==> src/rtl/mold_msg_asm.sv <==
// mold_msg_asm: reassembles MoldUDP64 message beats into one wide message word.
// Optional saturating drop counter enabled by defining MOLD_MSG_ASM_DROP_CNT_EN.
module mold_msg_asm #(
   parameter int DATA_W = 64,
   parameter int KEEP_W = 8,
   parameter int LEN_W  = 16,
   parameter int MAX_B  = 64,
   parameter int CNT_W  = 16
) (
   input  logic                 clk,
   input  logic                 reset,
   input  logic                 mold_msg_v_i,
   input  logic                 mold_msg_start_i,
   input  logic [LEN_W-1:0]     mold_msg_len_i,
   input  logic [KEEP_W-1:0]    mold_msg_mask_i,
   input  logic [DATA_W-1:0]    mold_msg_data_i,
   output logic                 msg_v_o,
   output logic [LEN_W-1:0]     msg_len_o,
   output logic [7:0]           msg_type_o,
   output logic [MAX_B*8-1:0]   msg_data_o,
   output logic                 ovf_o,
   output logic                 trunc_o,
   output logic [CNT_W-1:0]     drop_cnt_o
);

   localparam int KB = (KEEP_W > 1) ? $clog2(KEEP_W) : 1;
   localparam logic [LEN_W-1:0] MAX_L = LEN_W'(MAX_B);

   typedef enum logic [1:0] {IDLE, ASM, DROP} state_t;

   state_t              state_q, state_d;
   logic [LEN_W-1:0]    cnt_q, cnt_d;
   logic [LEN_W-1:0]    len_q, len_d;
   logic [MAX_B*8-1:0]  buf_q, buf_d;
   logic                msg_v_q, msg_v_d;
   logic                ovf_q, ovf_d;
   logic                trunc_q, trunc_d;
   logic [LEN_W-1:0]    msg_len_q, msg_len_d;
   logic [7:0]          type_q, type_d;
   logic [MAX_B*8-1:0]  out_q, out_d;

   logic                start;
   logic                wr_en;
   logic [LEN_W-1:0]    n;
   logic [LEN_W-1:0]    base;
   logic [LEN_W-1:0]    lenv;
   logic [LEN_W-1:0]    rem;
   logic [LEN_W-1:0]    wr;
   logic [LEN_W-1:0]    end_c;
   logic [LEN_W-1:0]    jj;
   logic [KB-1:0]       k;

   // Beat byte count from the valid mask
   always_comb begin
      n = '0;
      for (int i = 0; i < KEEP_W; i++) begin
         n = n + LEN_W'(mold_msg_mask_i[i]);
      end
   end

   // Offset arithmetic: a start beat restarts at offset 0 with the new length
   always_comb begin
      start = mold_msg_v_i & mold_msg_start_i;
      base  = start ? '0 : cnt_q;
      lenv  = start ? mold_msg_len_i : len_q;
      rem   = lenv - base;
      wr    = (n < rem) ? n : rem;
      end_c = base + wr;
   end

   // Next-state, buffer write and output capture
   always_comb begin
      state_d   = state_q;
      cnt_d     = cnt_q;
      len_d     = len_q;
      buf_d     = buf_q;
      msg_v_d   = 1'b0;
      ovf_d     = 1'b0;
      trunc_d   = 1'b0;
      msg_len_d = msg_len_q;
      type_d    = type_q;
      out_d     = out_q;
      wr_en     = 1'b0;
      jj        = '0;
      k         = '0;
      if (mold_msg_v_i) begin
         if (start) begin
            trunc_d = (state_q == ASM);
            len_d   = mold_msg_len_i;
            cnt_d   = '0;
            buf_d   = '0;
            if (mold_msg_len_i == '0) begin
               trunc_d = 1'b1;
               state_d = IDLE;
            end else if (mold_msg_len_i > MAX_L) begin
               ovf_d   = 1'b1;
               cnt_d   = end_c;
               state_d = (end_c == mold_msg_len_i) ? IDLE : DROP;
            end else begin
               wr_en   = 1'b1;
               cnt_d   = end_c;
               state_d = ASM;
            end
         end else begin
            unique case (state_q)
               IDLE: trunc_d = 1'b1;
               ASM: begin
                  wr_en = 1'b1;
                  cnt_d = end_c;
               end
               DROP: begin
                  cnt_d = end_c;
                  if (end_c == len_q) state_d = IDLE;
               end
               default: state_d = IDLE;
            endcase
         end
      end
      if (wr_en) begin
         for (int j = 0; j < MAX_B; j++) begin
            jj = LEN_W'(j);
            k  = KB'(jj - base);
            if (jj >= base && jj < end_c) begin
               buf_d[8*j +: 8] = mold_msg_data_i[{k, 3'b000} +: 8];
            end
         end
         if (end_c == lenv) begin
            state_d   = IDLE;
            msg_v_d   = 1'b1;
            msg_len_d = lenv;
            type_d    = buf_d[7:0];
            out_d     = buf_d;
         end
      end
   end

   // State, assembly buffer and registered outputs
   always_ff @(posedge clk or posedge reset) begin
      if (reset) begin
         state_q   <= IDLE;
         cnt_q     <= '0;
         len_q     <= '0;
         buf_q     <= '0;
         msg_v_q   <= 1'b0;
         ovf_q     <= 1'b0;
         trunc_q   <= 1'b0;
         msg_len_q <= '0;
         type_q    <= '0;
         out_q     <= '0;
      end else begin
         state_q   <= state_d;
         cnt_q     <= cnt_d;
         len_q     <= len_d;
         buf_q     <= buf_d;
         msg_v_q   <= msg_v_d;
         ovf_q     <= ovf_d;
         trunc_q   <= trunc_d;
         msg_len_q <= msg_len_d;
         type_q    <= type_d;
         out_q     <= out_d;
      end
   end

   assign msg_v_o    = msg_v_q;
   assign msg_len_o  = msg_len_q;
   assign msg_type_o = type_q;
   assign msg_data_o = out_q;
   assign ovf_o      = ovf_q;
   assign trunc_o    = trunc_q;

`ifdef MOLD_MSG_ASM_DROP_CNT_EN
   logic [CNT_W-1:0] drop_q;

   // Saturating count of drop pulses, stepping with the pulse itself
   always_ff @(posedge clk or posedge reset) begin
      if (reset) begin
         drop_q <= '0;
      end else if ((ovf_d | trunc_d) && drop_q != '1) begin
         drop_q <= drop_q + CNT_W'(1);
      end
   end

   assign drop_cnt_o = drop_q;
`else
   assign drop_cnt_o = '0;
`endif

endmodule
==> config.mk <==
export PLATFORM = asap7
export DESIGN_NAME = mold_msg_asm
export DESIGN_NICKNAME = d
export VERILOG_FILES = /design/src/rtl/mold_msg_asm.sv
export SDC_FILE = /design/constraint.sdc
export NUM_CORES = 2
export LEC_CHECK = 0
export BUFFER_PORTS_ARGS = -buffer_cell BUFx2_ASAP7_75t_R
export CORE_MARGIN = 3
export CORE_UTILIZATION = 40
export CORNER = BC
export DETAILED_ROUTE_END_ITERATION = 7
export PLACE_DENSITY = 0.62
export SYNTH_ARGS = -nofsm -noshare
export SYNTH_HDL_FRONTEND = slang
export SYNTH_SLANG_ARGS = --single-unit
==> constraint.sdc <==
# times in ps, capacitances in fF
create_clock -name clk -period 2530 [get_ports clk]
set_input_delay 0 -clock clk [delete_from_list [all_inputs] [get_ports clk]]
set_output_delay 0 -clock clk [all_outputs]
set_load 5 [all_outputs]
Yosys cells after proc, flatten, opt, wreduce, memory -nomap -nowiden
Index checks and enable logic that the tools add are counted.

word-level totals
  bits in registers = 1085
  input port bits = 92
  output and inout bits = 555
  word-level logic and storage cells = 451

operators by class
  add/sub/neg operators = 73
  magnitude comparators = 130
  equality and inequality tests = 5
  shift operators = 64
  mux-type cells = 97
  bitwise gates (word level) = 1
  reduce and logical (&&, ||, !) cells = 71

operator list
  operator               number
  $shiftx A64 B7 Y8      64
  $mux W512              3
  $ge A6 B16 Y1 const A  32
  $lt A6 B16 Y1 const A  32
  $mux W8                64
  $ge A5 B16 Y1 const A  16
  $lt A5 B16 Y1 const A  16
  $ge A4 B16 Y1 const A  8
  $lt A4 B16 Y1 const A  8
  $mux W16               6
  $sub A3 B3 Y3 const A  32
  $ge A3 B16 Y1 const A  4
  $logic_and A1 B1 Y1    64
  $lt A3 B16 Y1 const A  4
  $eq A16 B16 Y1         3
  $sub A1 B3 Y3 const A  16
  $sub A2 B3 Y3 const A  16
  $ge A1 B16 Y1 const A  2
  $ge A2 B16 Y1 const A  2
  $lt A1 B16 Y1 const A  2
  $lt A2 B16 Y1 const A  2
  $add A16 B16 Y16       1
  $gt A16 B7 Y1 const B  1
  $logic_not A16 Y1      1
  other kinds (19)       42

Longest topological paths before layout
  depth after elaboration = 18
  depth in mapped cells = 39
  mapped depth without buffers = 29

Worst setup path before layout
Ideal clock, no wire load.

  kind = input to register
  from = input port mold_msg_start_i
  to = register out_q[368] (netlist: msg_data_o[368])
  setup time = 14.7 ps
  arrival = 852.2 ps
  path slack = 1663.1 ps
  stages on the path = 38
  path buffers = 12
  cell sequence = BUFx6f -> AND2x2 -> BUFx2 -> BUFx2 -> BUFx2 -> BUFx2 -> BUFx2 -> NOR2x1 -> AO21x1 -> FAx1 -> BUFx2 -> INVx1 -> OA211x2 -> OA33x2 -> XNOR2x2 -> OR5x1 -> OR4x1 -> AOI211x1 -> [2 not listed] -> NAND2x1 -> AO21x1 -> BUFx2 -> FAx1 -> AND3x1 -> INVx1 -> AO21x1 -> AND2x2 -> AO21x1 -> BUFx6f -> OA211x2 -> OR5x1 -> OR5x1 -> BUFx3 -> OAI21x1 -> BUFx3 -> AND3x1 -> OA22x2

between the ends
  cells in the longest elaborated chain, start to end = 9
  elaborated cells between the ends (all ways) = 19
  classes of those cells = 3 x add/sub; 3 x order compare; 1 x eq/ne; 1 x shift; 8 x mux; 1 x bitwise; 2 x reduce/logical

RTL lines
  what                    line  source
  start: declaration      13    input logic mold_msg_start_i,
  $and A1 B1 Y1 *         63    start = mold_msg_v_i & mold_msg_start_i;
  $mux W16 *              -
  via lenv[1]             46    logic [LEN_W-1:0] lenv;
  $sub A16 B16 Y16        66    rem = lenv - base;
  $lt A8 B16 Y1           67    wr = (n < rem) ? n : rem;
  $mux W16                67
  $add A16 B16 Y16        68    end_c = base + wr;
  $lt A6 B16 Y1           123   if (jj >= base && jj < end_c) begin
  $logic_and A1 B1 Y1     123
  $mux W8                 123
  end signal: assignment  160   out_q <= out_d;
  end: declaration        40    logic [MAX_B*8-1:0] out_q, out_d;

Mark *: on every way through the listed nets, which the timed path passes. The rest lies on a longest branch.
A chain may end at the register's enable or synchronous reset.

Worst setup path in the final report
  from = input port mold_msg_v_i
  to = register buf_q[403]

between the ends
  cells in the longest elaborated chain, start to end = 10
  elaborated cells between the ends (all ways) = 18
  classes of those cells = 3 x add/sub; 3 x order compare; 1 x shift; 9 x mux; 1 x bitwise; 1 x reduce/logical

RTL lines
  what                    line  source
  start: declaration      12    input logic mold_msg_v_i,
  $and A1 B1 Y1 *         63
  $mux W16 *              -
  via lenv[1]             46
  $sub A16 B16 Y16 *      66
  $lt A8 B16 Y1           67
  $mux W16 *              67
  $add A16 B16 Y16 *      68
  $lt A6 B16 Y1 *         123
  $logic_and A1 B1 Y1 *   123
  $mux W8 *               123
  $mux W512 *             119   if (wr_en) begin
  via buf_d[403]          34    logic [MAX_B*8-1:0] buf_q, buf_d;
  end signal: assignment  154   buf_q <= buf_d;
  end: declaration        34

Marks and branches as above.

==> results.py <==
metrics = {
    "outcome": {
        "status": "complete, but fails checks",
        "violations": "hold timing, slew limit",
    },
    "timing": {
        "period_needed_ps": 1100,
        "setup_viol": 0,
        "tightest_slew_ps": 383,
        "slew_viol_final": 194,
        "skew_ps": 14.5,
        "finalCritPeriodShare_pct": 43.5,
        "rsz0062_at_grt": "false",
        "hold-worst-slack_ps": -1.26,
        "tns_ps": 0,
        "hold_viol": 1,
        "fmax_ghz": 0.909,
        "slew_headroom_pct": -19.8,
    },
    "worst_setup_path": {
        "slowest_delay_ps": 103,
        "path_common_cell": "AO21x1",
        "critPathMaxFanout": 96,
        "rrSetupSlack_ps": 1457,
        "crit_required_ps": 2599,
        "crit_arrival_ps": 1169,
        "endpoint_kind": "flop",
        "cp-start-kind": "input pin",
        "crit_path_top_delay_cell": "AO221x1",
        "crit_type": "in -> reg",
    },
    "cts": {
        "cts_sinks": 1077,
        "post_cts_resized": 0,
        "clock_path_buffers": 3,
        "post-cts-setup-buffers": 0,
        "clk_pin_slew_ps": 16,
        "cts_buffers": 59,
        "postCtsHoldBufs": 193,
        "insertion_delay_ps": 87,
        "cts_htree_levels": 2,
        "cts_tree": "built",
        "cts_root_buffer": "BUFx16f",
    },
    "logic_synthesis": {
        "synth_cells": 6878,
        "synth_area_um2": 933,
        "yosys-top-cells-count": "AO21x1 (1105), DFFASRHQNx1 (1077), INVx1 (723)",
        "synth_top_area_share_pct": 43.8,
        "synth_seq_area_share_pct": 43.8,
        "synthArstFlopShare_pct": 100,
        "ys_warn_count": 1,
        "yosysMostFrequentCell": "AO21x1",
        "ys_seq_elements": 1077,
        "synth.avg_cell_area_um2": 0.136,
        "synthDistinctLibCells": 51,
        "yosys-top-cells-area": "DFFASRHQNx1 (44%), AO21x1 (10%), OA211x2 (5.4%), OA21x2 (4.5%), BUFx2 (4.3%)",
        "synthFlopType": "DFFASRHQNx1",
        "yosysTopAreaCell": "DFFASRHQNx1",
    },
    "cells_and_area": {
        "antenna_cells": 0,
        "syn_to_final_growth_pct": 12.4,
        "nets": 8400,
        "final_cell_area_mm2": 0.00105,
        "fin_util_pct": 45.5,
        "drive_gt1_share_pct": 28.4,
    },
    "die": {
        "std_cell_rows": 177,
        "io_pins": 647,
        "die_h_um": 54.3,
        "die_area_mm2": 0.00295,
        "core_mm2": 0.00230,
        "fp.dieW_um": 54.3,
        "start_util_pct": 40.5,
    },
    "detailed_routing": {
        "m2Wirelength_mm": 11.4,
        "wl_m4_mm": 5.18,
        "dr.pass1.iters": 5,
        "wl_m3_mm": 15.2,
        "avgViaCountPerCell": 8.58,
        "drt-total-wl_mm": 32.7,
        "drt_iter0_drc": 2517,
        "route.detailed.drc": 0,
        "num_vias": 75423,
        "drtAntennaViolNets": 0,
        "wl_per_cell_um": 3.72,
    },
    "pwr": {
        "leakagePower_nw": 595,
        "p_total_mw": 2.09,
        "powerDensity_mw_per_mm2": 1990,
        "peakVddDrop_uv": 1690,
    },
    "placement": {
        "gp_congestion": 0.614,
        "portBuffers": 630,
        "hpwlAfterDp_mm": 22.9,
        "place_area_mm2": 0.00100,
    },
    "global_route": {
        "grt_pass1_vias": 62604,
        "grt_max_degree": 140,
        "grtUsageTotal_pct": 12.6,
        "grt_pass1_wl_mm": 44.9,
        "overflow": 0,
    },
    "worst_hold_path": {
        "hold_path.class": "in -> async",
    },
    "job": {
        "drv_cap": 0,
    },
}
## report_power, final
group	internal (mW)	switching (mW)
Combinational	0.303	0.681
Sequential	0.465	0.0341
Clock	0.358	0.248
Total	1.13	0.964
## cell usage in the layout, fill, tap and decap left out, types with 25 or more instances in the layout
cell         netlist  routed
AO21x1          1105    1104
DFFASRHQNx1     1077    1077
TIEHIx1            1    1077
BUFx2            554     835
INVx1            723     721
NOR2x1           443     443
OA211x2          435     435
OR3x1            432     432
OA21x2           414     414
AND3x1           326     326
AND2x2           283     281
NAND2x1          227     224
OR2x2            121     121
AOI21x1          106     106
AOI22x1           96      96
OAI21x1           93      93
NOR3x1            88      88
BUFx24             0      56
AO221x1           37      37
XNOR2x2           33      33
BUFx3             37      31
OR4x1             26      26
OA22x2            25      25
## metal layers
layer	vias up	global-route usage, %	part of all wire [%]
M4	576	6.22	16
M1	25220	-	-
M7	-	0.0335	0.083
M3	6574	24.5	47
M5	18	1.88	2.5
M2	43029	29.1	35
M6	6	0	0.034
## critical path, delay by kind of cell
family | cells | cell delay, ps
adder cells (fa/ha/maj) | 2 | 79
AND/OR/NAND/NOR | 9 | 437
buffers and inverters | 7 | 141
AO/OA/AOI/OAI | 12 | 401
XOR/XNOR | 1 | 29
## final timing paths
kind / startpoint / endpoint / cells past startpoint
max: mold_msg_v_i / buf_q[403] / 31
min: reset / buf_q[458] / 8
max reg2reg: cnt_q[0] / buf_q[403] / 26
min reg2reg: msg_data_o[156] / msg_data_o[156] / 1
max in group asynchronous: reset / msg_data_o[117] / 10
min in group clk: mold_msg_len_i[9] / trunc_o / 10
## flip-flops by register name, indices dropped and copies added (netlist names)
name and cells:
cnt_q 16, len_q 16, state_q 2, buf_q 512
ovf_o 1, msg_v_o 1, msg_data_o 505, trunc_o 1
msg_type_o 7, msg_len_o 16
## area by class of cell
class | instances | area (µm²)
inverter | 724 | 31.7
tie | 1093 | 47.8
sequential | 1077 | 408
tap | 443 | 12.9
fill | 11820 | 1260
clock inverter | 21 | 3.57
multi-input combinational | 4465 | 447
clock buffer | 87 | 29.8
timing repair buffer | 882 | 67.7
## stage by stage
stage | setup slack [ps] | cells
after CTS | 1464 | 8788
after global routing | 1418 | 8792
after detailed placement | 1395 | 8487
final | 1430 | 8792
after global placement | 1371 | 8484
after floorplan | 444 | 7969
## logic make-up (layout without fill, tap and decap cells)
group	after synthesis	count (layout)	synth area share, %
other cells	2	1093	0.00938
compound gates	2401	2401	27.0
flops	1077	1077	43.8
fa+ha+maj	8	8	0.159
xor+xnor	54	54	0.930
simple gates	2002	2002	19.8
buf+inv	1334	1714	8.35
(Power assumes the default switching activity.)
